==> src/rtl/li_rx_join_pkg.sv <==
// ---------------------------------------------------------------------------
// li_rx_join_pkg
// Shared helpers for the latency-insensitive receive-join slice.
//   tok_w(w) : physical width of a token bus whose logical width may be 0.
//              A 0-width data channel still needs a 1-bit port so the bus
//              shape stays uniform across configurations.
// ---------------------------------------------------------------------------
package li_rx_join_pkg;

    function automatic int tok_w(input int w);
        return (w == 0) ? 1 : w;
    endfunction

endpackage

==> src/rtl/li_rx_join_if.sv <==
// ---------------------------------------------------------------------------
// li_rx_join_if
// Bundles the two VALID/CONSUMED input channels, the joined output pair,
// the FIRE strobe and the stall counter of li_rx_join.
//   width : logical data token width (0 = no data channel)
//   cnt_w : stall counter width
// Modports:
//   slave  : the li_rx_join side (takes tokens, presents the pair)
//   master : the producer/consumer side driving tokens and FIRE
// ---------------------------------------------------------------------------
interface li_rx_join_if
    import li_rx_join_pkg::*;
#(
    parameter int width = 1,
    parameter int cnt_w = 16
);
    localparam int dw = tok_w(width);

    logic [dw-1:0]    IN_WRITE;
    logic             IN_WRITE_VALID;
    logic             IN_WRITE_CONSUMED;
    logic             IN_EN_WRITE;
    logic             IN_EN_WRITE_VALID;
    logic             IN_EN_WRITE_CONSUMED;
    logic [dw-1:0]    OUT_READ;
    logic             OUT_EN;
    logic             OUT_READY;
    logic             FIRE;
    logic [cnt_w-1:0] STALL_CNT;

    modport slave (
        input  IN_WRITE, IN_WRITE_VALID,
        output IN_WRITE_CONSUMED,
        input  IN_EN_WRITE, IN_EN_WRITE_VALID,
        output IN_EN_WRITE_CONSUMED,
        output OUT_READ, OUT_EN, OUT_READY,
        input  FIRE,
        output STALL_CNT
    );

    modport master (
        output IN_WRITE, IN_WRITE_VALID,
        input  IN_WRITE_CONSUMED,
        output IN_EN_WRITE, IN_EN_WRITE_VALID,
        input  IN_EN_WRITE_CONSUMED,
        input  OUT_READ, OUT_EN, OUT_READY,
        output FIRE,
        input  STALL_CNT
    );

endinterface

==> src/rtl/li_rx_fifo.sv <==
// ---------------------------------------------------------------------------
// li_rx_fifo
// Per-channel token buffer: synchronous FIFO with a registered occupancy
// count. The producer handshake (in_consumed) is derived only from that
// registered count, so a full buffer cannot accept a token in the same
// cycle a dequeue frees a slot; the slot shows up one cycle later.
// Ports:
//   CLK, RST_N   : clock, synchronous active-low reset
//   in_data      : incoming token
//   in_valid     : token present
//   in_consumed  : token taken this cycle (1 when no token is offered)
//   deq          : pop the head at the edge (ignored when empty)
//   head         : current head token (don't-care when empty)
//   empty        : no tokens buffered
// ---------------------------------------------------------------------------
module li_rx_fifo #(
    parameter int width = 1,
    parameter int depth = 2
) (
    input  logic             CLK,
    input  logic             RST_N,
    input  logic [width-1:0] in_data,
    input  logic             in_valid,
    output logic             in_consumed,
    input  logic             deq,
    output logic [width-1:0] head,
    output logic             empty
);
    localparam int             ptr_w    = $clog2(depth);
    localparam logic [ptr_w:0] full_cnt = (ptr_w + 1)'(depth);
    localparam logic [ptr_w-1:0] ptr_one = ptr_w'(1);
    localparam logic [ptr_w:0]   cnt_one = (ptr_w + 1)'(1);

    logic [width-1:0] mem [depth];
    logic [ptr_w-1:0] wr_ptr;
    logic [ptr_w-1:0] rd_ptr;
    logic [ptr_w:0]   count;
    logic             full;
    logic             enq;
    logic             do_deq;

    assign full        = (count == full_cnt);
    assign empty       = (count == '0);
    assign enq         = in_valid && !full;
    assign do_deq      = deq && !empty;
    assign in_consumed = !in_valid || !full;
    assign head        = mem[rd_ptr];

    // Pointers wrap naturally at depth (power of two).
    // NOTE: sequential state uses non-blocking assignments so every register
    // samples the pre-edge values regardless of statement order.
    always_ff @(posedge CLK) begin
        if (!RST_N) begin
            wr_ptr <= '0;
            rd_ptr <= '0;
            count  <= '0;
        end else begin
            if (enq)    wr_ptr <= wr_ptr + ptr_one;
            if (do_deq) rd_ptr <= rd_ptr + ptr_one;
            case ({enq, do_deq})
                2'b10:   count <= count + cnt_one;
                2'b01:   count <= count - cnt_one;
                default: count <= count;
            endcase
        end
    end

    // NOTE: storage is deliberately not reset; clearing the pointers and the
    // count already discards every entry, and the head is don't-care when empty.
    always_ff @(posedge CLK) begin
        if (enq) mem[wr_ptr] <= in_data;
    end

endmodule

==> src/rtl/li_rx_join.sv <==
// ---------------------------------------------------------------------------
// li_rx_join
// Receiving end of the VALID/CONSUMED token protocol. The data channel
// (WRITE) and the enable channel (EN_WRITE) are buffered independently and
// joined into one pair for a single-cycle consumer, which takes it with
// FIRE. FIRE while no pair is ready is counted in a saturating STALL_CNT.
// Parameters:
//   width : data token width, 0 removes the data channel
//   depth : entries per channel buffer (power of two, >= 2)
//   cnt_w : stall counter width
// Ports:
//   CLK, RST_N : clock, synchronous active-low reset
//   bus        : li_rx_join_if.slave (both input channels, joined output,
//                FIRE, STALL_CNT)
// ---------------------------------------------------------------------------
module li_rx_join
    import li_rx_join_pkg::*;
#(
    parameter int width = 1,
    parameter int depth = 2,
    parameter int cnt_w = 16
) (
    input logic         CLK,
    input logic         RST_N,
    li_rx_join_if.slave bus
);
    localparam int               dw      = tok_w(width);
    localparam logic [cnt_w-1:0] cnt_max = '1;
    localparam logic [cnt_w-1:0] cnt_one = cnt_w'(1);

    logic             wr_empty;
    logic             en_empty;
    logic             en_head;
    logic             ready;
    logic             deq;
    logic [cnt_w-1:0] stall_cnt;
    logic [cnt_w-1:0] stall_nxt;

    // A pair exists only when both heads are present; both pop together.
    assign ready = !wr_empty && !en_empty;
    assign deq   = bus.FIRE && ready;

    li_rx_fifo #(
        .width(1),
        .depth(depth)
    ) u_en_fifo (
        .CLK        (CLK),
        .RST_N      (RST_N),
        .in_data    (bus.IN_EN_WRITE),
        .in_valid   (bus.IN_EN_WRITE_VALID),
        .in_consumed(bus.IN_EN_WRITE_CONSUMED),
        .deq        (deq),
        .head       (en_head),
        .empty      (en_empty)
    );

    generate
        if (width != 0) begin : g_data
            logic [dw-1:0] wr_head;

            li_rx_fifo #(
                .width(dw),
                .depth(depth)
            ) u_wr_fifo (
                .CLK        (CLK),
                .RST_N      (RST_N),
                .in_data    (bus.IN_WRITE),
                .in_valid   (bus.IN_WRITE_VALID),
                .in_consumed(bus.IN_WRITE_CONSUMED),
                .deq        (deq),
                .head       (wr_head),
                .empty      (wr_empty)
            );

            assign bus.OUT_READ = wr_head;
        end else begin : g_no_data
            // Absent data channel: always accepts, never blocks the join.
            assign wr_empty              = 1'b0;
            assign bus.IN_WRITE_CONSUMED = 1'b1;
            assign bus.OUT_READ          = '0;
        end
    endgenerate

    assign bus.OUT_EN    = en_head;
    assign bus.OUT_READY = ready;
    assign bus.STALL_CNT = stall_cnt;

    // NOTE: the default assignment at the top of this block keeps stall_nxt
    // driven on every path, so no latch is inferred.
    always_comb begin
        stall_nxt = stall_cnt;
        if (bus.FIRE && !ready && (stall_cnt != cnt_max))
            stall_nxt = stall_cnt + cnt_one;
    end

    always_ff @(posedge CLK) begin
        if (!RST_N) stall_cnt <= '0;
        else        stall_cnt <= stall_nxt;
    end

endmodule

==> src/flat_wrapper.sv <==
// flat-port wrapper written by rule: the top's interface ports become plain ports
module li_rx_join_flat import li_rx_join_pkg::*;
#(
    parameter int width = 1,
    parameter int depth = 2,
    parameter int cnt_w = 16
)
  (CLK, RST_N, bus_IN_WRITE, bus_IN_WRITE_VALID, bus_IN_WRITE_CONSUMED, bus_IN_EN_WRITE, bus_IN_EN_WRITE_VALID, bus_IN_EN_WRITE_CONSUMED, bus_OUT_READ, bus_OUT_EN, bus_OUT_READY, bus_FIRE, bus_STALL_CNT);
  li_rx_join_if #(.width(width), .cnt_w(cnt_w)) bus_i ();
  input logic CLK;
  input logic RST_N;
  input wire logic [$bits(bus_i.IN_WRITE)-1:0] bus_IN_WRITE;
  input wire logic [$bits(bus_i.IN_WRITE_VALID)-1:0] bus_IN_WRITE_VALID;
  output wire logic [$bits(bus_i.IN_WRITE_CONSUMED)-1:0] bus_IN_WRITE_CONSUMED;
  input wire logic [$bits(bus_i.IN_EN_WRITE)-1:0] bus_IN_EN_WRITE;
  input wire logic [$bits(bus_i.IN_EN_WRITE_VALID)-1:0] bus_IN_EN_WRITE_VALID;
  output wire logic [$bits(bus_i.IN_EN_WRITE_CONSUMED)-1:0] bus_IN_EN_WRITE_CONSUMED;
  output wire logic [$bits(bus_i.OUT_READ)-1:0] bus_OUT_READ;
  output wire logic [$bits(bus_i.OUT_EN)-1:0] bus_OUT_EN;
  output wire logic [$bits(bus_i.OUT_READY)-1:0] bus_OUT_READY;
  input wire logic [$bits(bus_i.FIRE)-1:0] bus_FIRE;
  output wire logic [$bits(bus_i.STALL_CNT)-1:0] bus_STALL_CNT;
  assign bus_i.IN_WRITE = bus_IN_WRITE;
  assign bus_i.IN_WRITE_VALID = bus_IN_WRITE_VALID;
  assign bus_IN_WRITE_CONSUMED = bus_i.IN_WRITE_CONSUMED;
  assign bus_i.IN_EN_WRITE = bus_IN_EN_WRITE;
  assign bus_i.IN_EN_WRITE_VALID = bus_IN_EN_WRITE_VALID;
  assign bus_IN_EN_WRITE_CONSUMED = bus_i.IN_EN_WRITE_CONSUMED;
  assign bus_OUT_READ = bus_i.OUT_READ;
  assign bus_OUT_EN = bus_i.OUT_EN;
  assign bus_OUT_READY = bus_i.OUT_READY;
  assign bus_i.FIRE = bus_FIRE;
  assign bus_STALL_CNT = bus_i.STALL_CNT;
  li_rx_join #(.width(width), .depth(depth), .cnt_w(cnt_w)) u_core (.CLK(CLK), .RST_N(RST_N), .bus(bus_i));
endmodule
==> config.mk <==
export PLATFORM = ihp-sg13g2
export DESIGN_NAME = li_rx_join_flat
export DESIGN_NICKNAME = d
export VERILOG_FILES = /design/src/rtl/li_rx_join_pkg.sv /design/src/rtl/li_rx_join_if.sv /design/src/rtl/li_rx_fifo.sv /design/src/rtl/li_rx_join.sv /design/src/flat_wrapper.sv
export SDC_FILE = /design/constraint.sdc
export NUM_CORES = 1
export LEC_CHECK = 0
export BUFFER_PORTS_ARGS = -buffer_cell sg13g2_buf_2
export CAP_MARGIN = 20
export CORE_MARGIN = 24
export CORE_UTILIZATION = 50
export CTS_CLUSTER_SIZE = 8
export DETAILED_ROUTE_END_ITERATION = 16
export PLACE_DENSITY = 0.85
export SKIP_CTS_REPAIR_TIMING = 1
export SYNTH_ARGS = -nofsm -noshare
export SYNTH_HDL_FRONTEND = slang
export SYNTH_SLANG_ARGS = --single-unit
==> constraint.sdc <==
create_clock -name CLK -period 3.7 [get_ports CLK]
set_clock_uncertainty 0.2 [all_clocks]
set_input_delay 0.37 -clock CLK [delete_from_list [all_inputs] [get_ports CLK]]
set_output_delay 0.37 -clock CLK [all_outputs]
set_load 0.05 [all_outputs]
# Word-level counts from Yosys, hierarchy flattened
# Memory sizes are Yosys's and may differ from the RTL's. A register that Yosys moved wholly into a read port is not among the register bits.
# Index checks and enable logic that the tools add are counted.
dict set report op_classes {
  add_sub_neg 9
  eq_ne 7
  n_mux 10
  reduce_logical 21
}
# operator count
set ops {}
lappend ops {{$add A16 B1 Y16 const B} 1}
lappend ops {{$ne A16 B16 Y1 const B} 1}
lappend ops {{$eq A2 B2 Y1 const B} 4}
lappend ops {{$logic_and A1 B1 Y1} 8}
lappend ops {{$mux W1} 8}
lappend ops {{$pmux W2 S2} 2}
lappend ops {{$logic_not A1 Y1} 7}
lappend ops {{$add A1 B1 Y1 const B} 4}
lappend ops {{$add A2 B1 Y2 const B} 2}
lappend ops {{$eq A2 B1 Y1 const B} 2}
lappend ops {{$logic_not A2 Y1} 2}
lappend ops {{$reduce_bool A2 Y1} 2}
lappend ops {{$sub A2 B1 Y2 const B} 2}
lappend ops {{$logic_or A1 B1 Y1} 2}
dict set report word_totals {
  ff_bits 24
  mem_bits_rw 4
  in_bits 7
  output_inout_bits 21
  memories 2
}
# memory words width read_ports rd_clocked_by_memory_dff wr line_no
set memory_table {}
lappend memory_table {u_core.g_data.u_wr_fifo.mem 2 1 1 1 1 li_rx_fifo.sv:34} ;# logic [width-1:0] mem [depth];
lappend memory_table {u_core.u_en_fifo.mem 2 1 1 1 1 li_rx_fifo.sv:34}

# Longest topological paths before layout
# Gate-level depths: netlist of run 1.
dict set report depth {
  ltp_word 7
  depth_mapped 6
  mapped_depth_nobuf 4
}

# Modules after synthesis
# Synthesis of run 1 repeated with hierarchy kept, for this count alone.
dict set report hier_totals {
  hier_cells 175
  hier_area_um2 2903.0
}
# mod n_inst cells_per_inst area_per_inst_um2 seq_area_each_um2
set modules_own_cells {}
lappend modules_own_cells {li_rx_join 1 103 1611.2 783.8}
lappend modules_own_cells {li_rx_fifo 2 36 645.9 342.9}

# Worst setup path before layout of run 1
# OpenSTA, ideal clock, no wires.
dict set report synth_path {
  kind {register to register}
  from {register u_core.stall_cnt[1] (netlist: u_core.bus.STALL_CNT[1])}
  to {register u_core.stall_cnt[10] (netlist: u_core.bus.STALL_CNT[10])}
  setup_time_ns 0.122
  t_arrival_ns 1.156
  t_required_ns 3.378
  setup_slack_ns 2.222
  stages_incl_launch_ff 6
  path_buffers 1
  cell_sequence {dfrbpq_1 -> and4_2 -> and3_1 -> buf_4 -> and4_1 -> mux2_1}
}
dict set report synth_via {
  elab_chain_cells 2
}
# item line_no
set synth_lines {}
lappend synth_lines {{from (decl)} li_rx_join.sv:36} ;# logic [cnt_w-1:0] stall_cnt;
lappend synth_lines {{from (signal assigned)} li_rx_join.sv:98} ;# else stall_cnt <= stall_nxt;
lappend synth_lines {{parallel branches: the longest is 2 deep, another holds $add A16 B1 Y16} n/a}
# Several ways; the timed one is not identified.
# A chain may end at the register's enable or synchronous reset.

# Worst setup path in the final report of run 1
dict set report layout_path {
  from {register u_core.g_data.u_wr_fifo.count[1]}
  to {output bus_OUT_READY}
}
dict set report layout_via {
  elab_chain_cells 3
}
# item line_no
set layout_lines {}
lappend layout_lines {{from (decl)} li_rx_fifo.sv:37} ;# logic [ptr_w:0] count;
lappend layout_lines {{from (signal assigned)} li_rx_fifo.sv:61} ;# 2'b10: count <= count + cnt_one;
lappend layout_lines {{from (signal assigned)} li_rx_fifo.sv:62} ;# 2'b01: count <= count - cnt_one;
lappend layout_lines {{from (signal assigned)} li_rx_fifo.sv:63} ;# default: count <= count;
lappend layout_lines {{$logic_not A2 Y1} li_rx_fifo.sv:43} ;# assign empty = (count == '0);
lappend layout_lines {{$logic_not A1 Y1} li_rx_join.sv:40} ;# assign ready = !wr_empty && !en_empty;
lappend layout_lines {{$logic_and A1 B1 Y1} li_rx_join.sv:40}
lappend layout_lines {{to (decl)} flat_wrapper.sv:20} ;# output wire logic [$bits(bus_i.OUT_READY)-1:0] bus_OUT_READY;
# No other way between the ends.

==> results of run 1 <==
[routing by layer]
metal / vias up / track usage [%] / part of all wire [%] / routed length (microns)
Metal3: 15 / 7.26 / 43 / 2180
Metal2: 583 / 12.9 / 56 / 2870
Metal5: - / 0 / 0 / 0
Metal4: 0 / 0 / 1.2 / 63
Metal1: 737 / - / - / -
[worst max path at each step]
| stage | startpoint | end | slack, ns | cells past startpoint |
|---|---|---|---|---|
| after floorplan | u_core.bus.STALL_CNT[1] | u_core.bus.STALL_CNT[10] | 2.22 | 5 |
| after global placement | bus_FIRE | u_core.bus.STALL_CNT[10] | 2.24 | 5 |
| after detailed placement | bus_FIRE | u_core.bus.STALL_CNT[13] | 2.19 | 5 |
| after CTS | u_core.g_data.u_wr_fifo.count[1] | bus_OUT_READY | 2.24 | 3 |
| after global routing | u_core.g_data.u_wr_fifo.count[1] | bus_OUT_READY | 2.16 | 3 |
| final | u_core.g_data.u_wr_fifo.count[1] | bus_OUT_READY | 2.24 | 3 |
[state kept, by name (all words and copies together) (netlist names), named ones only]
signal,cells
u_core.g_data.u_wr_fifo.mem,2
u_core.u_en_fifo.mem,2
u_core.bus.STALL_CNT,16
u_core.u_en_fifo.wr_ptr,1
u_core.g_data.u_wr_fifo.count,2
u_core.u_en_fifo.rd_ptr,1
u_core.g_data.u_wr_fifo.wr_ptr,1
u_core.g_data.u_wr_fifo.rd_ptr,1
u_core.u_en_fifo.count,2
[area by class of cell]
type / count / area, sq um / share of cell area, %
Sequential cell: 30 / 1470 / 41.5
Multi-Input combinational cell: 125 / 1360 / 38.5
Timing Repair Buffer: 32 / 281 / 7.93
Tie cell: 30 / 218 / 6.14
Clock buffer: 9 / 131 / 3.68
Inverter: 13 / 70.8 / 2.00
Clock inverter: 2 / 10.9 / 0.307
[worst register-to-register path, stage delays in order (launching register included)]
cell and delay, ns:
sg13g2_dfrbpq_1 0.24, sg13g2_and4_2 0.24, sg13g2_and3_1 0.24, sg13g2_and4_1 0.20, sg13g2_mux2_1 0.16
[report_power, final]
part / total (mW) / switching, mW / internal [mW]
sequential: 0.485 / 0.0139 / 0.471
combinational: 0.0823 / 0.0483 / 0.0340
clock: 0.166 / 0.0752 / 0.0903
total: 0.733 / 0.137 / 0.596
[synth_stat cells, drive strengths merged]
library cell	n
nor2	19
xnor2	2
a21o	3
nand2	11
nor4	2
a22oi	1
nor3	1
nand4	5
buf	9
nand2b	5
o21ai	8
a221oi	6
a21oi	4
inv	13
or4	2
or3	1
and3	4
mux2	13
and2	9
nand3	14
tiehi	1
dfrbpq	30
or2	2
nor2b	1
nand3b	5
xor2	4
and4	3
[through the flow]
step | cells | hold WS [ns] | power (mW) | instance area (sq um) | util [%]
final | 241 | 0.123 | 0.733 | 3550 | 63.9
after detailed placement | 230 | 0.115 | 0.572 | 3400 | 61.3
after floorplan | 207 | 0.0986 | 0.551 | 3200 | -
after CTS | 241 | 0.125 | 0.738 | 3550 | 63.9
after global placement | 230 | 0.109 | 0.569 | 3400 | 61.3
after global routing | 241 | 0.132 | 0.764 | 3550 | 63.9
[cell usage in the layout, fill, tap and decap left out]
cell type and instances:
sg13g2_nor2_1 19, sg13g2_a22oi_1 1, sg13g2_or3_1 1, sg13g2_and4_1 2, sg13g2_nand4_1 5, sg13g2_tiehi 30
sg13g2_nand2_1 11, sg13g2_nor4_2 1, sg13g2_nand2b_1 5, sg13g2_a21o_1 3, sg13g2_mux2_1 13, sg13g2_xor2_1 4
sg13g2_a221oi_1 6, sg13g2_o21ai_1 8, sg13g2_xnor2_1 2, sg13g2_and2_1 9, sg13g2_a21oi_1 4, sg13g2_nand3_1 14
sg13g2_nand3b_1 5, sg13g2_buf_4 9, sg13g2_or4_1 2, sg13g2_buf_2 27, sg13g2_nor3_1 1, sg13g2_and4_2 1
sg13g2_nor2b_1 1, sg13g2_buf_1 5, sg13g2_and3_1 4, sg13g2_nor4_1 1, sg13g2_or2_1 2, sg13g2_inv_1 15
sg13g2_dfrbpq_1 30
[logic make-up after synthesis]
group / count (synthesis) / synth area share [%]
compound gates: 22 / 8.19
xor+xnor: 6 / 2.91
buf+inv: 22 / 5.03
flops: 30 / 49.1
mux: 13 / 7.88
other cells: 1 / 0.243
simple gates: 84 / 26.6
==> impl_metrics.tcl, run 1 <==
set metrics [dict create \
    fillerInstances 291 \
    slowest_delay_ns 0.24 \
    clk_transition_reported_paths_ns 0.04 \
    critPathKind "reg2out" \
    timing.final.max_slew_violations 0 \
    power.ir.vdd_worst_mv 0.943 \
    timing.hold.worst_endpoint "u_core.u_en_fifo.mem[1]" \
    reg2reg_capture_point "u_core.bus.STALL_CNT[13]" \
    floorplan.die.width_microns 125 \
    synthesis.area_sq_um 2990 \
    numPortBuffers 27 \
    syn-instance-count 178 \
    static-leakage-power_nw 140 \
    post_drt_wl_per_cell_microns 21.2 \
    globalRoute.totalOverflow 0 \
    synthesis.yosys.warnings 1 \
    setup.worst_path.start_class "register" \
    timing.reg2reg.setup_slack_ns 2.30 \
    yosys_register_bits 30 \
    timing.hold.worst.start "u_core.u_en_fifo.mem[1]" \
    cts_tree "built" \
    iter_0_drt_violations 64 \
    floorplan.tapcells 0 \
    placement_rows 19 \
    cp_max_fo 7 \
    first_pass_grt_wire_length_mm 8.40 \
    initial_utilization_pct 53.9 \
    total_inserted_antenna_cells 0 \
    via_count_of_the_first_global_routing_pass 1355 \
    ys_types 30 \
    drt-vias-per-instance 5.54 \
    layout_worst_path_cycle_share_pct 39.3 \
    gr-usage-all-layers_pct 4.86 \
    dr_total_vias 1335 \
    hold_depth 1 \
    final_hold_viol_count 0 \
    clock_latency_ns 0.21 \
    number_of_max_cap_violations 0 \
    yosys-top-cells-area "sg13g2_dfrbpq_1 49%, sg13g2_mux2_1 7.9%, sg13g2_nor2_1 4.6%, sg13g2_nand3_1 4.2%, sg13g2_a221oi_1 2.9%" \
    synth_top_area_cell "sg13g2_dfrbpq_1" \
    drtPass1Iterations 4 \
    die_y_microns 125 \
    hpwlAfterDp_mm 4.10 \
    cts_buffer_count 9 \
    cpMaxStageDelayCell "sg13g2_dfrbpq_1" \
    pin_count 28 \
    finalSetupViolCount 0 \
    cts.sinks 30 \
    worst_ep_required_time_ns 3.13 \
    worstPathArrival_ns 0.89 \
    totalWireLength_mm 5.12 \
    slew_headroom_pct 86.8 \
    status "finished clean" \
    routabilityCongestion 0.506 \
    finalSetupTns_ns 0 \
    timing.critical_path.max_delay_family "simple AND/OR/NAND/NOR gates" \
    max_clock_freq_mhz 687 \
    crit_path_end_kind "output port" \
    fp.dieArea_sq_um 15700 \
    worst-path-buf-inv 1 \
    fp.coreArea_sq_um 5550 \
    post_route_cells_drive_above_1_share_pct 15.8 \
    power_per_cell_area_nw_per_um2 207 \
    hold_path_class "reg2reg" \
    drt_drc_violations_left 0 \
    finalNetCount 248 \
    worstPathCellList "or2_1 > and2_1 > buf_2" \
    r2r_path_start "u_core.bus.STALL_CNT[1]" \
    grt_start_max_net_pins 9 \
    timing.final.crit_period_ns 1.46 \
    setup_ws_ns 2.24 \
    initial_antenna_violation_count 0 \
    cts-htree-levels 3 \
    rr_worst_depth 4 \
    yosysSeqAreaShare_pct 49.1 \
    synth_largest_type_area_fraction_pct 49.1 \
    rsz0062_at_grt "no" \
    pre_cts_slack_ns 2.19 \
    clock_tree.buffer_depth 2 \
    fanout_violations 0 \
    syn-mean-instance-area_sq_um 16.8 \
    max_slew.worst_pin.slew_ns 0.331 \
    syn_to_final_growth_pct 18.5 \
    final_antenna_net_count 0 \
    clockRootBuffer "sg13g2_buf_4" \
]
Note: power is estimated with default switching activity, not from simulation.
==> run 2: changes to the inputs <==
- PLACE_DENSITY: 0.85 -> 0.88
- clock period: 3.7 -> 1.2 ns (I/O delays scaled with it)
==> run 2 against run 1 <==
Against the previous run:
- global-route usage is 0.55 points higher
- critical endpoint is now u_core.bus.STALL_CNT[14]
- non-clock buffer count is 38 higher
- largest cell class unchanged
- die area stayed put
- critical path type is now reg2reg
- via count is 18% higher
- critical path depth is 1 higher
- sequential power grew to 3.1 times the previous value
- hold slack worse by 0.10 ns
- sequential share of layout area is 4.5 points lower
- flip-flop and latch count stayed put
- the run now ends with setup timing unresolved
==> impl_metrics.tcl, run 2 (same netlist as run 1, synthesis figures left out) <==
set metrics [dict create \
    syn_to_final_growth_pct 34.5 \
    worst_ep_required_time_ns 1.08 \
    initial_utilization_pct 53.9 \
    gr-usage-all-layers_pct 5.41 \
    max_slew.worst_pin.slew_ns 0.164 \
    cts_buffer_count 9 \
    timing.reg2reg.setup_slack_ns -0.09 \
    hold_depth 3 \
    final_hold_viol_count 0 \
    fanout_violations 0 \
    pin_count 28 \
    floorplan.tapcells 0 \
    clockRootBuffer "sg13g2_buf_4" \
    number_of_max_cap_violations 0 \
    first_pass_grt_wire_length_mm 9.40 \
    fp.coreArea_sq_um 5550 \
    globalRoute.totalOverflow 0 \
    multi_input_area_sq_um 1390 \
    critPathKind "reg2reg" \
    p_total_mw 2.39 \
    metal4WireLength_microns 286 \
    grt_start_max_net_pins 9 \
    crit_path_end_kind "register" \
    timing.final.max_slew_violations 0 \
    fillerInstances 241 \
    setup_ws_ns -0.0936 \
    power_per_cell_area_nw_per_um2 594 \
    timing.hold.worst.start "bus_IN_EN_WRITE_VALID" \
    post_drt_wl_per_cell_microns 21.2 \
    drt_drc_violations_left 0 \
    routed_length_on_metal2_mm 3.44 \
    violations "setup timing" \
    reg2reg_capture_point "u_core.bus.STALL_CNT[14]" \
    layout_worst_path_cycle_share_pct 108 \
    drt-vias-per-instance 5.56 \
    routabilityCongestion 0.508 \
    rsz0062_at_grt "yes" \
    static-leakage-power_nw 125 \
    slew_headroom_pct 93.4 \
    floorplan.die.width_microns 125 \
    dr_total_vias 1580 \
    route.top_layer_used "Metal5" \
    status "finished, violations left" \
    r2r_path_start "u_core.bus.STALL_CNT[3]" \
    finish.utilization_pct 72.5 \
    layout_commonest_cell "sg13g2_buf_1" \
    total_inserted_antenna_cells 0 \
    clock_tree.buffer_depth 2 \
    placement_rows 19 \
    post_route_cells_drive_above_1_share_pct 23.6 \
    crit_path_end "u_core.bus.STALL_CNT[14]" \
    cp-startpoint "u_core.bus.STALL_CNT[3]" \
    iter_0_drt_violations 91 \
    pre_cts_slack_ns -0.0747 \
    clk_transition_reported_paths_ns 0.04 \
    timing.final.crit_period_ns 1.29 \
    cts-htree-levels 3 \
    fp.dieArea_sq_um 15700 \
    worstPathArrival_ns 1.17 \
    drtPass1Iterations 4 \
    cts.sinks 30 \
    totalWireLength_mm 6.03 \
    initial_antenna_violation_count 0 \
    layout.area.seq_sq_um 1490 \
    die_y_microns 125 \
    power.ir.vdd_worst_mv 7.05 \
    cts_tree "built" \
    finalNetCount 286 \
    numPortBuffers 27 \
    clock_latency_ns 0.22 \
    hold_path_class "in2reg" \
    cp_max_fo 4 \
    finalSetupViolCount 12 \
    hpwlAfterDp_mm 4.38 \
    final_antenna_net_count 0 \
    via_count_of_the_first_global_routing_pass 1530 \
    layout_common_cells "34 x sg13g2_buf_1, 31 x sg13g2_buf_2, 30 x sg13g2_tiehi" \
    largest_register_ff_count 16 \
    metal3_length_mm 2.29 \
    max_clock_freq_mhz 773 \
    setup.worst_path.start_class "register" \
    rr_worst_depth 4 \
]
run 2: cell count changes in the layout (fill, tap and decap cells not counted), sizes merged:
| cell | change |
|---|---|
| dlygate4sd3 | +3 |
| buf | +40 |
run 2: report_power, final:
part | internal [mW] | switching [mW]
logic | 0.142 | 0.187
registers | 1.46 | 0.0286
clock network | 0.325 | 0.253
run 2: final cells by class:
class / instances / area share (%)
inverters: 13 / 1.76
flip-flops and latches: 30 / 36.9
clock inverters: 2 / 0.271
clock buffers: 14 / 4.15
tie cells: 30 / 5.41
repair buffers: 70 / 16.9
multi-input cells: 125 / 34.6
run 2: worst min path at each step:
stage / endpoint / slack (ns)
floorplan: u_core.g_data.u_wr_fifo.mem[0] / 0.05
global placement: u_core.u_en_fifo.mem[0] / 0.11
detailed placement: u_core.g_data.u_wr_fifo.mem[0] / 0.11
CTS: u_core.u_en_fifo.mem[1] / -0.10
global route: u_core.bus.STALL_CNT[5] / 0.03
finish: u_core.u_en_fifo.mem[1] / 0.02
run 2: layer usage:
| metal | vias up | GRT usage [%] |
|---|---|---|
| Metal1 | 823 | - |
| Metal3 | 54 | 7.85 |
| Metal4 | 2 | 0.207 |
| Metal5 | - | 0 |
| Metal2 | 701 | 14.4 |
run 2: critical path: stages (launching register included):
cell	delay (ns)
sg13g2_dfrbpq_2	0.19
sg13g2_and4_2	0.21
sg13g2_nand3_1	0.17
sg13g2_or4_1	0.25
sg13g2_a221oi_1	0.14
run 2: per-stage QoR:
| stage | hold WS, ns | cells | setup TNS, ns | area, sq um |
|---|---|---|---|---|
| final | 0.0230 | 284 | -0.450 | 4020 |
| after global routing | 0.0298 | 284 | -1.41 | 4020 |
| after CTS | -0.101 | 277 | -0.694 | 3840 |
| after detailed placement | 0.113 | 261 | -0.466 | 3660 |
| after global placement | 0.110 | 261 | -0.0476 | 3660 |
| after floorplan | 0.0491 | 207 | -0.998 | 3240 |
==> run 3: changes to the inputs <==
- REMOVE_ABC_BUFFERS: not set -> 1
==> run 3 against run 2 <==
Against the previous run:
- die area did not move
- final area down 0.86%
- core utilization down 0.62 points
- first-iteration DRC count is 64% higher
- via count is 2.9% higher
- critical path type unchanged
- flip-flop and latch count stayed put
- the flow still finishes with violations (setup timing)
- hold slack got worse by 0.0079 ns
- sequential power is essentially flat
- largest power group unchanged
- global-route usage is 0.24 points lower
- cell count up 0.70%
==> impl_metrics.tcl, run 3 (same netlist as run 1, synthesis figures left out) <==
set metrics [dict create \
    first_pass_grt_wire_length_mm 8.88 \
    crit_path_end_kind "register" \
    cp-startpoint "u_core.bus.STALL_CNT[6]" \
    fanout_violations 0 \
    layout_commonest_cell "sg13g2_buf_1" \
    clock_tree.buffer_depth 2 \
    floorplan.tapcells 0 \
    critical_path.most_common_cell "sg13g2_nand4_1" \
    finish.cell_count_without_fillers 286 \
    cts_tree "built" \
    cpMaxStageDelayCell "sg13g2_dfrbpq_2" \
    routabilityCongestion 0.497 \
    static-leakage-power_nw 121 \
    hold_path_class "in2reg" \
    finalSetupTns_ns -0.270 \
    total_inserted_antenna_cells 0 \
    gr-usage-all-layers_pct 5.17 \
    power_per_cell_area_nw_per_um2 582 \
    globalRoute.totalOverflow 0 \
    post_route_cells_drive_above_1_share_pct 19.9 \
    timing.hold.worst_endpoint "u_core.u_en_fifo.mem[1]" \
    fp.dieArea_sq_um 15700 \
    final_antenna_net_count 0 \
    rr_worst_depth 5 \
    timing.final.crit_period_ns 1.27 \
    reg2reg_capture_point "u_core.bus.STALL_CNT[11]" \
    worst-path-buf-inv 1 \
    slew_headroom_pct 91.5 \
    pin_count 28 \
    busiest_layer "Metal2" \
    groute.layer.metal3.usage_pct 7.81 \
    initial_utilization_pct 53.9 \
    layout_cell_area_excl_fill_sq_um 3990 \
    worstPathArrival_ns 1.15 \
    timing.reg2reg.setup_slack_ns -0.07 \
    grt_use_metal4_pct 0.177 \
    cts_buffer_count 9 \
    worst_ep_required_time_ns 1.08 \
    max_clock_freq_mhz 785 \
    numPortBuffers 27 \
    setup_ws_ns -0.0733 \
    r2r_path_start "u_core.bus.STALL_CNT[6]" \
    slowest_delay_ns 0.20 \
    drtPass1Iterations 4 \
    max_slew.worst_pin.slew_ns 0.213 \
    critical_path_cell_count 5 \
    worstPathCellList "nand4_1 > a21oi_2 > buf_1 > nand4_1 > a221oi_1" \
    cp_max_fo 4 \
    rsz0062_at_grt "yes" \
    clockRootBuffer "sg13g2_buf_4" \
    fillerInstances 255 \
    timing.hold.worst.start "bus_IN_EN_WRITE_VALID" \
    layout.area.seq_sq_um 1480 \
    finalSetupViolCount 10 \
    clk_transition_reported_paths_ns 0.04 \
    power.ir.vdd_worst_mv 6.62 \
    hold_depth 3 \
    layout_common_cells "36 x sg13g2_buf_1, 32 x sg13g2_buf_2, 30 x sg13g2_tiehi" \
    largest_register_ff_count 16 \
    die_y_microns 125 \
    syn_to_final_growth_pct 33.4 \
    placed_cells_incl_taps 266 \
    dr_total_vias 1626 \
    timing.final.max_slew_violations 0 \
    layout_worst_path_cycle_share_pct 106 \
    finalNetCount 293 \
    clock_latency_ns 0.22 \
    grt.metal2_usage_pct 13.4 \
    setup.worst_path.start_class "register" \
    via_count_of_the_first_global_routing_pass 1523 \
    number_of_max_cap_violations 0 \
    placement.cell_area_sq_um 3670 \
    initial_antenna_violation_count 0 \
    iter_0_drt_violations 149 \
    cts-htree-levels 3 \
    status "finished, violations left" \
    timing.critical_path.max_delay_family "simple AND/OR/NAND/NOR gates" \
    drt-vias-per-instance 5.69 \
    cts.sinks 30 \
    fp.coreArea_sq_um 5550 \
    post_drt_wl_per_cell_microns 22.5 \
    grt_start_max_net_pins 9 \
    violations "setup timing" \
    drt_drc_violations_left 0 \
    placement_rows 19 \
    critPathKind "reg2reg" \
    totalWireLength_mm 6.44 \
    final_hold_viol_count 0 \
    floorplan.die.width_microns 125 \
    hpwlAfterDp_mm 4.40 \
    multi_input_area_sq_um 1380 \
]
-- run 3: cell count changes in the layout (fill, tap and decap cells not counted), sizes merged --
cell	change
dlygate4sd3	+2
-- run 3: routing by layer --
metal	vias up	routed length (microns)
Metal5	-	48
Metal4	7	415
Metal3	68	2450
Metal2	726	3530
Metal1	825	-
-- run 3: final cells by class --
cell class,instances,share of cell area [%]
Timing Repair Buffer,77,17.6
Tie cell,30,5.46
Multi-Input combinational cell,125,34.7
Clock inverter,2,0.273
Clock buffer,9,3.27
Inverter,13,1.77
Sequential cell,30,37.0
-- run 3: worst min-delay path: stages --
cell and delay [ns]:
sg13g2_buf_2 0.09, sg13g2_nand3_1 0.06, sg13g2_mux2_1 0.10
-- run 3: metrics by stage --
stage | setup slack (ns) | power [mW] | utilization (%) | hold slack (ns)
after global routing | -0.106 | 2.42 | 71.9 | 0.0174
after CTS | -0.0666 | 2.30 | 68.7 | -0.115
final | -0.0733 | 2.32 | 71.9 | 0.0151
after floorplan | -0.267 | 1.69 | - | 0.00461
after global placement | -0.0168 | 1.77 | 66.2 | 0.110
after detailed placement | -0.0458 | 1.78 | 66.2 | 0.114
-- run 3: how the worst max path moves through the flow --
| stage | endpoint | slack, ns |
|---|---|---|
| 2_1_floorplan | u_core.bus.STALL_CNT[10] | -0.27 |
| 3_3_place_gp | u_core.bus.STALL_CNT[4] | -0.02 |
| 3_5_place_dp | u_core.bus.STALL_CNT[11] | -0.05 |
| 4_1_cts | u_core.bus.STALL_CNT[11] | -0.07 |
| 5_1_grt | u_core.bus.STALL_CNT[7] | -0.11 |
| 6_report | u_core.bus.STALL_CNT[11] | -0.07 |
-- run 3: power by group --
group	switching (mW)	total, mW	internal (mW)
logic	0.186	0.322	0.136
registers	0.0259	1.48	1.45
clock network	0.242	0.521	0.278
